[src/rtl/phase_fifo_ctrl.sv]
// phase_fifo_ctrl: sequencing controller for the phase sample FIFO between the
// demodulator phase output and the trellis decoder. Flushes the FIFO, prefills
// it to a threshold, then passes reads. It also tracks occupancy, detects
// overflow/underflow slips, resynchronises after a slip and counts slips.
module phase_fifo_ctrl #(
  parameter int DEPTH      = 4,
  parameter int FILL_LEVEL = 2,
  parameter int HOLDOFF    = 8,
  parameter int CNT_W      = 8,
  localparam int LVL_W     = $clog2(DEPTH + 1)
) (
  input  logic             clk,
  input  logic             reset,
  input  logic             enable,
  input  logic             wrReq,
  input  logic             rdReq,
  input  logic             clrSlip,
  output logic             fifoReset,
  output logic             fifoWrEn,
  output logic             fifoRdEn,
  output logic [LVL_W-1:0] level,
  output logic             running,
  output logic             overflow,
  output logic             underflow,
  output logic [CNT_W-1:0] slipCount
);

  typedef enum logic [1:0] {ST_IDLE, ST_FLUSH, ST_FILL, ST_RUN} state_t;

  localparam logic [LVL_W-1:0] LVL_FULL = LVL_W'(DEPTH);
  localparam logic [LVL_W-1:0] LVL_FILL = LVL_W'(FILL_LEVEL);
  localparam logic [7:0]       HOLD_LD  = 8'(HOLDOFF - 1);

  state_t           state_reg, state_next;
  logic [7:0]       hold_reg, hold_next;
  logic [LVL_W-1:0] level_reg, level_next;
  logic [CNT_W-1:0] slip_cnt_reg;
  logic             fifo_rst_reg, running_reg, ovf_reg, unf_reg;
  logic             wr_en, rd_en, ovf_event, unf_event, slip_event;

  // State register and hold counter.
  always_ff @(posedge clk) begin
    if (reset) begin
      state_reg <= ST_IDLE;
      hold_reg  <= '0;
    end else begin
      state_reg <= state_next;
      hold_reg  <= hold_next;
    end
  end

  // Zero-latency strobe gating and slip detection from current state and level.
  always_comb begin
    rd_en     = rdReq && (state_reg == ST_RUN) && (level_reg != '0);
    ovf_event = (state_reg == ST_RUN) && wrReq && (level_reg == LVL_FULL) && !rd_en;
    // A same-cycle write cannot rescue an empty read: the new word is not yet readable.
    unf_event = (state_reg == ST_RUN) && rdReq && (level_reg == '0);
    wr_en     = 1'b0;
    if (state_reg == ST_FILL)
      wr_en = wrReq && (level_reg < LVL_FULL);
    else if (state_reg == ST_RUN)
      // A write at full depth only goes through alongside a read, so the FIFO never self-clears.
      wr_en = wrReq && !ovf_event && !unf_event && ((level_reg < LVL_FULL) || rd_en);
    slip_event = ovf_event || unf_event;
  end

  // Next-state decode; enable low overrides every other transition.
  always_comb begin
    state_next = state_reg;
    hold_next  = hold_reg;
    if (!enable) begin
      state_next = ST_IDLE;
      hold_next  = '0;
    end else begin
      case (state_reg)
        ST_IDLE: begin
          state_next = ST_FLUSH;
          hold_next  = HOLD_LD;
        end
        ST_FLUSH: begin
          if (hold_reg == '0) state_next = ST_FILL;
          else                hold_next  = hold_reg - 8'd1;
        end
        ST_FILL: begin
          if (level_reg + LVL_W'(wr_en) == LVL_FILL) state_next = ST_RUN;
        end
        ST_RUN: begin
          if (slip_event) begin
            state_next = ST_FLUSH;
            hold_next  = HOLD_LD;
          end
        end
        default: state_next = ST_IDLE;
      endcase
    end
  end

  // Occupancy follows the gated strobes and is zero whenever the FIFO is held in reset.
  always_comb begin
    level_next = level_reg;
    if ((state_next == ST_IDLE) || (state_next == ST_FLUSH))
      level_next = '0;
    else if (wr_en && !rd_en)
      level_next = level_reg + LVL_W'(1);
    else if (rd_en && !wr_en)
      level_next = level_reg - LVL_W'(1);
  end

  // Registered status outputs, FIFO reset and saturating slip counter.
  always_ff @(posedge clk) begin
    if (reset) begin
      level_reg    <= '0;
      fifo_rst_reg <= 1'b1;
      running_reg  <= 1'b0;
      ovf_reg      <= 1'b0;
      unf_reg      <= 1'b0;
      slip_cnt_reg <= '0;
    end else begin
      level_reg    <= level_next;
      fifo_rst_reg <= (state_next == ST_IDLE) || (state_next == ST_FLUSH);
      running_reg  <= (state_next == ST_RUN);
      ovf_reg      <= ovf_event;
      unf_reg      <= unf_event;
      if (clrSlip)
        slip_cnt_reg <= '0;
      else if (slip_event && (slip_cnt_reg != '1))
        slip_cnt_reg <= slip_cnt_reg + CNT_W'(1);
    end
  end

  assign fifoWrEn  = wr_en;
  assign fifoRdEn  = rd_en;
  assign fifoReset = fifo_rst_reg;
  assign level     = level_reg;
  assign running   = running_reg;
  assign overflow  = ovf_reg;
  assign underflow = unf_reg;
  assign slipCount = slip_cnt_reg;

endmodule

[config.mk]
export PLATFORM = asap7
export DESIGN_NAME = phase_fifo_ctrl
export DESIGN_NICKNAME = d
export VERILOG_FILES = /design/src/rtl/phase_fifo_ctrl.sv
export SDC_FILE = /design/constraint.sdc
export NUM_CORES = 1
export LEC_CHECK = 0
export ABC_AREA = 1
export BUFFER_PORTS_ARGS = -buffer_cell BUFx2_ASAP7_75t_R
export CAP_MARGIN = 25
export CORE_MARGIN = 1
export CORE_UTILIZATION = 40
export CORNER = BC
export DETAILED_ROUTE_END_ITERATION = 6
export PLACE_DENSITY = 0.71
export SKIP_LAST_GASP = 1
export SLEW_MARGIN = 20
export SYNTH_ARGS = -nofsm -noshare
export SYNTH_HDL_FRONTEND = slang
export SYNTH_SLANG_ARGS = --single-unit
[constraint.sdc]
# times in ps, capacitances in fF
create_clock -name clk -period 220 [get_ports clk]
set_input_delay 22 -clock clk [delete_from_list [all_inputs] [get_ports clk]]
set_output_delay 22 -clock clk [all_outputs]
set_load 2 [all_outputs]
* After elaboration in Yosys (flattened, before gate mapping)
Cells that the tools add are included.
Word-level totals: input bits 6, word-level logic and storage cells 68, bits in registers 25, output and inout port bits 17
Operators by class: bitwise operators 1, magnitude comparators 1, eq/ne operators 10, muxes and demuxes 12, add/subtract/negate cells 5, reductions and logical operators 31
Operators with widths (number):
- $pmux W8 S3 | 1
- $mux W8 | 2
- $logic_and A1 B1 Y1 | 13
- $add A8 B1 Y8 const B | 1
- $logic_not A8 Y1 | 1
- $mux W2 | 4
- $ne A8 B8 Y1 const B | 1
- $pmux W2 S4 | 1
- $sub A8 B1 Y8 const B | 1
- $eq A2 B2 Y1 const B | 3
- $mux W3 | 2
- $reduce_bool A3 Y1 | 2
- $reduce_or A2 Y1 | 3
- $eq A2 B1 Y1 const B | 2
- $logic_not A1 Y1 | 4
- $logic_not A2 Y1 | 2
- $ne A2 B2 Y1 const B | 2
- $add A3 B1 Y3 | 1
- $add A3 B1 Y3 const B | 1
- $eq A3 B2 Y1 const B | 1
- $eq A3 B3 Y1 const B | 1
- $logic_not A3 Y1 | 1
- $logic_or A1 B1 Y1 | 3
- $lt A3 B3 Y1 const B | 1
- 5 further kinds | 6

* Longest topological paths before layout
Gate-level depths: netlist of run 1.
depth after elaboration 19, gate-level depth with buffers 10, mapped depth without buffers 10

* Least setup slack after synthesis of run 1
No wires, ideal clock.
path kind register to register, start register state_reg[0], end register level_reg[0], in the netlist level[0], arrival time 189.0 ps, required time 205.0 ps, setup time 15.0 ps, period minus slack after synthesis 204.0 ps, buffers on the path 0, path slack 16.0 ps, cell stages (with the launch flop) 9, path through DFFHQNx1 > NOR2x1 > NAND2x1 > NOR2x1 > AOI211x1 > OAI21x1 > XOR2x2 > XOR2x1 > NOR2x1
On the way: longest elaborated chain between the ends 19, elaborated cells between the ends (all ways) 36, classes of those cells add/sub: 1; eq/ne: 5; mux: 8; reduce/logical: 22
Ends and longest elaborated chain:
- start: declaration | RTL line 34 | state_t state_reg, state_next;
- start signal: assignment | RTL line 47 | state_reg <= state_next;
- $eq A2 B2 Y1
- $logic_and A1 B1 Y1 | RTL line 54, 57
- $logic_and A1 B1 Y1 | RTL line 54 | rd_en = rdReq && (state_reg == ST_RUN) && (level_reg != '0);
- $logic_not A1 Y1 | RTL line 55, 103
- $logic_and A1 B1 Y1 | RTL line 55 | ovf_event = (state_reg == ST_RUN) && wrReq && (level_reg == LVL_FULL) && !rd_en;
- $logic_not A1 Y1 | RTL line 63 | wr_en = wrReq && !ovf_event && !unf_event && ((level_reg < LVL_FULL) || rd_en);
- $logic_and A1 B1 Y1 (3 in a row) | RTL line 63
- $mux W1 | RTL line 61 | else if (state_reg == ST_RUN)
- $mux W1 | RTL line 59 | if (state_reg == ST_FILL)
- $add A3 B1 Y3 | RTL line 85 | if (level_reg + LVL_W'(wr_en) == LVL_FILL) state_next = ST_RUN;
- $eq A3 B2 Y1 | RTL line 85
- $mux W2 | RTL line 85
- $pmux W2 S4 | RTL line 75 | case (state_reg)
- $mux W2 | RTL line 71 | if (!enable) begin
- $eq A2 B1 Y1 or $logic_not A2 Y1 (tied branches) | RTL line 101 | if ((state_next == ST_IDLE) || (state_next == ST_FLUSH))
- $logic_or A1 B1 Y1 | RTL line 101
- $reduce_or A2 Y1 (no source line)
- end signal: assignment | RTL line 119 | level_reg <= level_next;
- end: declaration | RTL line 36 | logic [LVL_W-1:0] level_reg, level_next;
Parallel ways exist; a longest one is shown, timed or not. A chain may end at the register's enable or synchronous reset.

* Worst setup path after layout of run 1
start register level_reg[0], in the netlist level[0], end output fifoWrEn
On the way: longest elaborated chain between the ends 10, elaborated cells between the ends (all ways) 18, classes of those cells order compare: 1; eq/ne: 1; mux: 2; reduce/logical: 14
Ends and longest elaborated chain:
- $reduce_bool A3 Y1 | RTL line 54
- $logic_and A1 B1 Y1 | RTL line 54
- $logic_not A1 Y1 | RTL line 55
- $logic_and A1 B1 Y1 | RTL line 55
- $logic_not A1 Y1 | RTL line 63
- $logic_and A1 B1 Y1 (3 in a row) | RTL line 63
- $mux W1 | RTL line 61
- $mux W1 * | RTL line 59
- end: declaration | RTL line 19 | output logic fifoWrEn,
Mark *: on every way between the ends. The rest lies on a longest branch, timed or not.

==> results.ini, run 1 <==
[sta]
fin_worst_skew_ps=2.70
tns_ps=0
postLayoutSetupSlackWorst_ps=7.45
rsz0062_at_grt=false
finalSetupViolations=0
hold_slack_ps=9.43
min_period_over_period_pct=96.6
relSlewSlack_pct=84.7
finalCriticalPeriod_ps=213
drv_slew=0
tightest_slew_ps=49.0
hold_violations=0
fmax_mhz=4700

[global_route]
grt_pass1_vias=1468
grt_max_degree=14
grt-ovfl-total=0
grtUsageTotal_pct=5.02
grt_pass1_wl_um=593

[clock_tree]
cts.htree.levels=1
tritoncts=done
clock_path_buffers=2
cts.reportedPaths.clkPinSlew_ps=31
insertion_delay_ps=37
numCtsBuffers=3
ctsRootBufferMaster=BUFx2
cts.sinks=25

[die]
core_um2=55.1
fp.dieArea_um2=92.8
num_rows=27
die_y_um=9.63
fp.dieW_um=9.63
initial_core_util_pct=42.3
pin_count=23

[final_layout]
regArea_um2=7.33
finalInstanceArea_um2=28.4
n_fill_cell=309
antenna_cells=0
multi_input_area_um2=14.4
syn2layout_area_growth_pct=21.9
fin_cells=279
final_layout_size_suffix_gt1_share_pct=42.7
layout.nets=232
fin_util_pct=51.6

[routing]
via_per_inst=5.39
wire_per_inst_um=1.24
route.detailed.drc=0
first_pass_iters=2
ant_nets=0
via_count=1503
drtIter0Drc=27
wl_um=347

[synth]
synth_nets=189
yosysMostFrequentCell=INVx1
syn_inst=183
synth_cell_types=28
netlist_area_um2=23.3
ys_ff_latch=25
ys.flop_type=DFFHQNx1
avgSynthCellArea_um2=0.127
yosys-top-cells-area=DFFHQNx1 31%, AOI21x1 8.0%, NOR2x1 7.5%, OAI21x1 7.0%, XOR2x2 5.5%
yosysWarnings=1
yosysSeqAreaShare_pct=31.3
synth.top_cell.area_share_pct=31.3
yosysTopAreaCell=DFFHQNx1
synth_top_cells_by_count=26 x INVx1, 25 x DFFHQNx1, 20 x NOR2x1, 16 x AOI21x1
ys_async_sr_fraction_pct=0

[placed_design]
place_area_um2=27.3
gp_congestion=0.513
place_inst=268
pre_cts_ws_ps=15.0
numPortBuffers=22
hpwlAfterDp_um=288

[critical_path]
crit_chain=NAND2x2 > NOR2x1 > AOI211x1 > OAI21x1 > BUFx3 > INVx2 > BUFx2
cp_slowest_stage_delay_ps=58
critPathCaptureType=primary output
required_ps=198
crit_slowest_cell=DFFHQNx2
crit_arrival_ps=191
critPathKind=flop to primary output
start_kind=flop
cp_max_fo=4

[worst_hold_path]
min_path_type=input pin to flop

[power]
ir_drop_mv=3.16
total_power_mw=0.310
p_leak_nw=18.9
power_density_nw_per_um2=10900

[job]
cap_viol_max_count=0

[status]
status=finished, final reports clean

-- where the power goes --
part / total, mW / switching (mW) / leakage (nW) / internal, mW
Combinational: 0.0564 / 0.0314 / 14.5 / 0.0250
Clock: 0.0770 / 0.0525 / 0.174 / 0.0245
Sequential: 0.176 / 0.00208 / 4.21 / 0.174
Total: 0.310 / 0.0860 / 18.9 / 0.224
-- path summary, 6_finish.rpt --
kind | startpoint | to | slack, ps | cells past startpoint
setup reg to reg | level[2] | hold_reg[1] | 10 | 9
hold reg to reg | hold_reg[2] | hold_reg[2] | 48 | 2
hold / removal | reset | underflow | 9 | 3
setup / recovery | level[0] | fifoWrEn | 7 | 7
-- per-layer routing --
metal | up-vias | track usage (%) | wire (um)
M1 | 656 | - | -
M2 | 795 | 11.2 | 143
M3 | 42 | 9.81 | 167
M4 | 10 | 2.54 | 28
M5 | 0 | 0.899 | 8
M6 | 0 | 0 | 0
M7 | - | 0 | 0
-- logic make-up after synthesis --
group,synth area share [%]
and+or+nand+nor,32.1
AOI/OAI and AO/OA,22.0
DFF,31.3
buffers and inverters,7.69
xor gates and xnor gates,6.94
-- critical path, delay by kind of cell, from the launching register on --
kind                   cells  cell delay [ps]
and+or+nand+nor            2               33
AOI/OAI and AO/OA          2               24
buffers and inverters      3               37
DFF                        1               58
-- cell type report --
cell class	count	area share [%]
Clock buffer	4	1.03
Sequential cell	25	25.8
Tap cell	54	5.54
Timing Repair Buffer	41	11.6
Inverter	32	5.44
Multi-Input combinational cell	123	50.5
-- cells in the final DEF, fill, tap and decap left out, drive strengths merged, types with 4 or more instances in the layout --
cell type	n
AND2	4
AO21	5
AOI21	16
BUF	45
DFFHQN	25
INV	32
NAND2	20
NOR2	28
NOR3	5
OA21	7
OAI21	14
OR2	4
XOR2	9
-- repair_timing --
| action | CTS | global route |
|---|---|---|
| setup buffers | 3 | 3 |
| resized for setup | 3 | 1 |
| endpoints found under the hold margin | 1 | 0 |
| hold buffers | 1 | 0 |
| endpoints found under the setup margin | 1 | 1 |
| pin swaps | 1 | 4 |
(Power assumes the default switching activity.)
==> run 2, diff against run 1 <==
Settings changed: PLACE_DENSITY 0.71 to not set.
==> run 2 against run 1 <==
Effect of this change:
- maximum frequency decreased by 0.63%
- combinational power increased by 7.1%
- total power increased by 11%
- cell count increased by 1.4%
- setup slack got worse by 1.4 ps
- critical path depth increased by 2
- largest power group unchanged
- sequential power about the same
- register-to-register slack got worse by 4 ps
==> results.ini, run 2 (synthesized netlist as in run 1, its figures left out) <==
[sta]
hold_violations=0  ; unchanged
tightest_slew_ps=53.2  ; +4.20 ps
hold_slack_ps=8.19  ; -1.24 ps
fin_worst_skew_ps=3.02  ; +0.316 ps
relSlewSlack_pct=83.4  ; -1.3 points
min_period_over_period_pct=97.2  ; +0.61 points
drv_slew=0  ; unchanged
finalSetupViolations=0  ; unchanged
finalCriticalPeriod_ps=214  ; +1.35 ps
rsz0062_at_grt=true
tns_ps=0  ; unchanged
fmax_mhz=4670  ; -0.63%

[power]
ir_drop_mv=3.26  ; +3.1%
p_leak_nw=19.5  ; +3.2%
power_density_nw_per_um2=11800  ; +8.3%

[routing]
via_count=1570  ; +4.5%
wl_um=380  ; +9.5%
wl_m4_um=22  ; -21%
first_pass_iters=2  ; unchanged
drtIter0Drc=23  ; -15%
dr_wl_m3_um=195  ; +17%
wl_m2_um=149  ; +4.2%
route.detailed.drc=0  ; unchanged
wire_per_inst_um=1.34  ; +8.0%
via_per_inst=5.55  ; +3.0%
ant_nets=0  ; unchanged
top_layer=M5

[final_layout]
layout.nets=236  ; +1.7%
antenna_cells=0  ; unchanged
fin_cells=283  ; +1.4%
syn2layout_area_growth_pct=24.5
n_fill_cell=309  ; unchanged
final_layout_size_suffix_gt1_share_pct=45.0  ; +2.3 points
final_cell_mix=26 x BUFx2, 25 x INVx1, 21 x DFFHQNx1, 21 x BUFx3, 19 x NOR2x1
final_common_cell=BUFx2
finalInstanceArea_um2=29.0  ; +2.1%

[die]
num_rows=27  ; unchanged
fp.dieArea_um2=92.8  ; unchanged
core_um2=55.1  ; unchanged
initial_core_util_pct=42.3  ; unchanged
die_y_um=9.63  ; unchanged
fp.dieW_um=9.63  ; unchanged
pin_count=23  ; unchanged

[clock_tree]
insertion_delay_ps=37  ; about the same
cts.htree.levels=1  ; unchanged
numCtsBuffers=3  ; unchanged
cts.sinks=25  ; unchanged
cts.reportedPaths.clkPinSlew_ps=33  ; +2 ps
ctsRootBufferMaster=BUFx2
clock_path_buffers=2  ; unchanged
tritoncts=done

[critical_path]
reg2reg_slack_ps=6  ; -4 ps
critPathCaptureType=flop
critPathKind=flop to flop
crit_arrival_ps=241  ; +50 ps
required_ps=247  ; +49 ps
cp_max_fo=5  ; +1
start_kind=flop

[global_route]
grt_pass1_vias=1601  ; +9.1%
grtUsageTotal_pct=5.64  ; +0.62 points
grt_pass1_wl_um=670  ; +13%
grt_max_degree=15  ; +1
grt-ovfl-total=0  ; unchanged

[placed_design]
numPortBuffers=22  ; unchanged
place_inst=267  ; -0.37%
hpwlAfterDp_um=306  ; +6.6%
gp_congestion=0.498  ; -2.9%
place_area_um2=27.2  ; -0.32%

[status]
status=finished, final reports clean

[job]
cap_viol_max_count=0  ; unchanged

[worst_hold_path]
min_path_type=input pin to flop

run 2: timing repair:
item	4_1_cts	5_1_grt
gates resized for setup	5	3
setup buffers	9	2
cloned	0	1
hold endpoints to repair	2	0
pin swaps	6	5
hold buffers	1	0
setup endpoints to repair	1	4
run 2: cell type report:
class / count / area (um^2) / area share, %
Multi-Input combinational cell: 124 / 14.6 / 50.2
Sequential cell: 25 / 7.35 / 25.3
Timing Repair Buffer: 44 / 3.51 / 12.1
Tap cell: 54 / 1.57 / 5.43
Inverter: 32 / 1.56 / 5.38
Clock buffer: 4 / 0.452 / 1.56
run 2: per-stage QoR:
step	util (%)	setup slack (ps)	total power [mW]
after floorplan	-	16.0	0.229
after global placement	49.4	14.8	0.238
after detailed placement	49.4	12.9	0.238
after CTS	52.0	2.63	0.343
after global routing	52.6	-2.66	0.352
final	52.6	6.09	0.343
run 2: final timing paths:
kind	from	endpoint	depth (start not counted)
worst max-delay path	level[2]	hold_reg[4]	9
worst min-delay path	reset	underflow	3
worst max register to register	level[2]	hold_reg[4]	9
worst min register to register	hold_reg[2]	hold_reg[2]	2
run 2: critical path, stage by stage, from the launching register on:
cell and delay (ps):
DFFHQNx2 56, INVx4 9, BUFx3 18, NOR2x2 13, NAND2x2 13, OAI21x1 16, NOR2x1 27, NOR2x2 19
OR2x2 22, AOI21x1 8
run 2: metal layers:
metal | global-route usage, % | vias up
M1 | - | 664
M2 | 11.7 | 845
M3 | 11.9 | 48
M4 | 1.59 | 13
M5 | 2.03 | 0
M6 | 0 | 0
M7 | 0 | -
run 2: where the power goes:
group,switching (mW),internal [mW],total (mW)
combinational,0.0333,0.0271,0.0604
sequential,0.00240,0.175,0.177
clock,0.0555,0.0498,0.105
total,0.0912,0.251,0.343
==> run 3, diff against run 2 <==
Settings changed: CORE_MARGIN 1 to 1.2.
==> run 3 against run 2 <==
Effect of this change:
- global-route usage down 0.90 points
- clock power about the same
- wire length down 2.9%
- sequential power about the same
- total power down 0.97%
- non-clock buffer count down 4
- maximum frequency up 1.1%
- die area up 8.5%
- clock-buffer cell count unchanged
- sequential cell count unchanged
- final area down 1.8%
- critical endpoint unchanged
- largest cell class unchanged
==> results.ini, run 3 (synthesized netlist as in run 1, its figures left out) <==
[routing]
first_pass_iters=2  ; unchanged
via_count=1538  ; -2.0%
drtIter0Drc=21  ; -8.7%
wl_um=369  ; -2.9%
via_per_inst=5.53  ; -0.28%
route.detailed.drc=0  ; unchanged
wire_per_inst_um=1.33  ; -1.1%
ant_nets=0  ; unchanged

[critical_path]
crit_arrival_ps=239  ; about the same
required_ps=248  ; about the same
critPathKind=flop to flop
reg2reg_slack_ps=8  ; +2 ps
cp_max_fo=9  ; +4
critPathCaptureType=flop
rr_endpoint=hold_reg[4]
start_kind=flop
reg2reg_depth=9  ; unchanged
timing.rr.start=level[1]

[clock_tree]
cts.sinks=25  ; unchanged
ctsRootBufferMaster=BUFx2
cts.reportedPaths.clkPinSlew_ps=32  ; about the same
tritoncts=done
cts.htree.levels=1  ; unchanged
numCtsBuffers=3  ; unchanged
clock_path_buffers=2  ; unchanged
insertion_delay_ps=38  ; about the same

[placed_design]
hpwlAfterDp_um=299  ; -2.4%
gp_congestion=0.543  ; +9.0%
numPortBuffers=22  ; unchanged
place_inst=267  ; unchanged

[sta]
hold_violations=0  ; unchanged
min_period_over_period_pct=96.2  ; -1.1 points
fin_worst_skew_ps=3.82  ; +0.798 ps
tns_ps=0  ; unchanged
finalCriticalPeriod_ps=212  ; -2.35 ps
fmax_mhz=4730  ; +1.1%
drv_slew=0  ; unchanged
relSlewSlack_pct=84.7  ; +1.3 points
tightest_slew_ps=49.1  ; -4.09 ps
finalSetupViolations=0  ; unchanged
rsz0062_at_grt=true
hold_slack_ps=6.78  ; -1.41 ps

[power]
ir_drop_mv=3.18  ; -2.3%
swShare_pct=26.6  ; -0.053 points
p_leak_nw=18.8  ; -3.2%
seqPwrFrac_pct=52.0  ; +0.4 points
p_sw_mw=0.0901  ; -1.2%
p_int_mw=0.249  ; -0.90%
total_power_mw=0.339  ; -0.97%
power_density_nw_per_um2=11900  ; +0.86%
combinationalPowerShare_pct=16.6  ; -1.0 points
p_clk_share_pct=31.4  ; +0.7 points

[final_layout]
n_fill_cell=309  ; unchanged
syn2layout_area_growth_pct=22.2
final_layout_size_suffix_gt1_share_pct=42.4  ; -2.6 points
fin_cells=278  ; -1.8%
antenna_cells=0  ; unchanged
final_cell_mix=26 x INVx1, 26 x BUFx2, 22 x DFFHQNx1
layout.nets=231  ; -2.1%

[die]
pin_count=23  ; unchanged
num_rows=27  ; unchanged
initial_core_util_pct=42.3  ; unchanged
core_um2=55.1  ; unchanged
fp.dieArea_um2=101  ; +8.5%
die_y_um=10.0  ; +4.2%
fp.dieW_um=10.0  ; +4.2%

[worst_hold_path]
worstHoldStart=rdReq
holdPathStages=3  ; unchanged
min_path_type=input pin to flop
hold_end=overflow

[job]
cap_viol_max_count=0  ; unchanged

[status]
status=finished, final reports clean

[global_route]
grt-ovfl-total=0  ; unchanged
grt_max_degree=15  ; unchanged
grt_pass1_wl_um=624  ; -6.9%
grt_pass1_vias=1512  ; -5.6%
grtUsageTotal_pct=4.74  ; -0.90 points

[run 3: worst max path at each step]
stage / endpoint / slack, ps / from
after detailed placement: level[0] / 16 / level[2]
after floorplan: level[0] / 16 / state_reg[0]
after global placement: slipCount[2] / 19 / slipCount[0]
final: hold_reg[4] / 8 / level[1]
after CTS: fifoWrEn / 0.2 / state_reg[1]
after global routing: hold_reg[4] / -1 / level[0]
[run 3: power groups by stage]
stage | clock, mW | sequential (mW) | combinational [mW]
CTS | 0.108 | 0.177 | 0.0570
detailed placement | 0 | 0.183 | 0.0562
floorplan | 0 | 0.185 | 0.0436
global route | 0.112 | 0.177 | 0.0592
global placement | 0 | 0.183 | 0.0557
finish | 0.106 | 0.176 | 0.0565
[run 3: worst max-delay path: stages, from the launching register on]
cell      delay [ps]
DFFHQNx2          58
NAND2x2           18
BUFx6f            15
NOR2x2             9
NAND2x2           13
OAI21x1           16
NOR2x1            17
NOR2x2            22
OR2x2             23
AOI21x1            9
[run 3: cell type report]
| class | instances | area (um^2) | area share [%] |
|---|---|---|---|
| Clock buffer | 4 | 0.452 | 1.59 |
| Inverter | 32 | 1.55 | 5.42 |
| Multi-Input combinational cell | 123 | 14.4 | 50.4 |
| Sequential cell | 25 | 7.33 | 25.7 |
| Tap cell | 54 | 1.57 | 5.53 |
| Timing Repair Buffer | 40 | 3.22 | 11.3 |
[run 3: metrics by stage]
stage	cell area [um^2]	util [%]	setup slack, ps
after CTS	28.0	50.8	0.237
after detailed placement	27.2	49.4	15.7
after global routing	28.5	51.7	-1.02
after floorplan	23.3	-	16.0
after global placement	27.2	49.4	18.5
final	28.5	51.7	8.45
[run 3: timing repair]
| action | in CTS | in global routing |
|---|---|---|
| gates resized for setup | 1 | 3 |
| gates cloned | 0 | 0 |
| hold endpoints to repair | 1 | 0 |
| hold buffers | 1 | 0 |
| setup endpoints to repair | 1 | 1 |
| pin swaps | 1 | 5 |
| setup buffers | 3 | 4 |
[run 3: per-layer routing]
metal	vias up	part of all wire (%)	track usage [%]	wire, um
M7	-	0	0	0
M6	0	0	0	0
M5	0	2.4	1.47	9
M4	13	5.7	1.58	21
M3	51	50	9.89	183
M2	821	42	9.91	154
M1	653	-	-	-
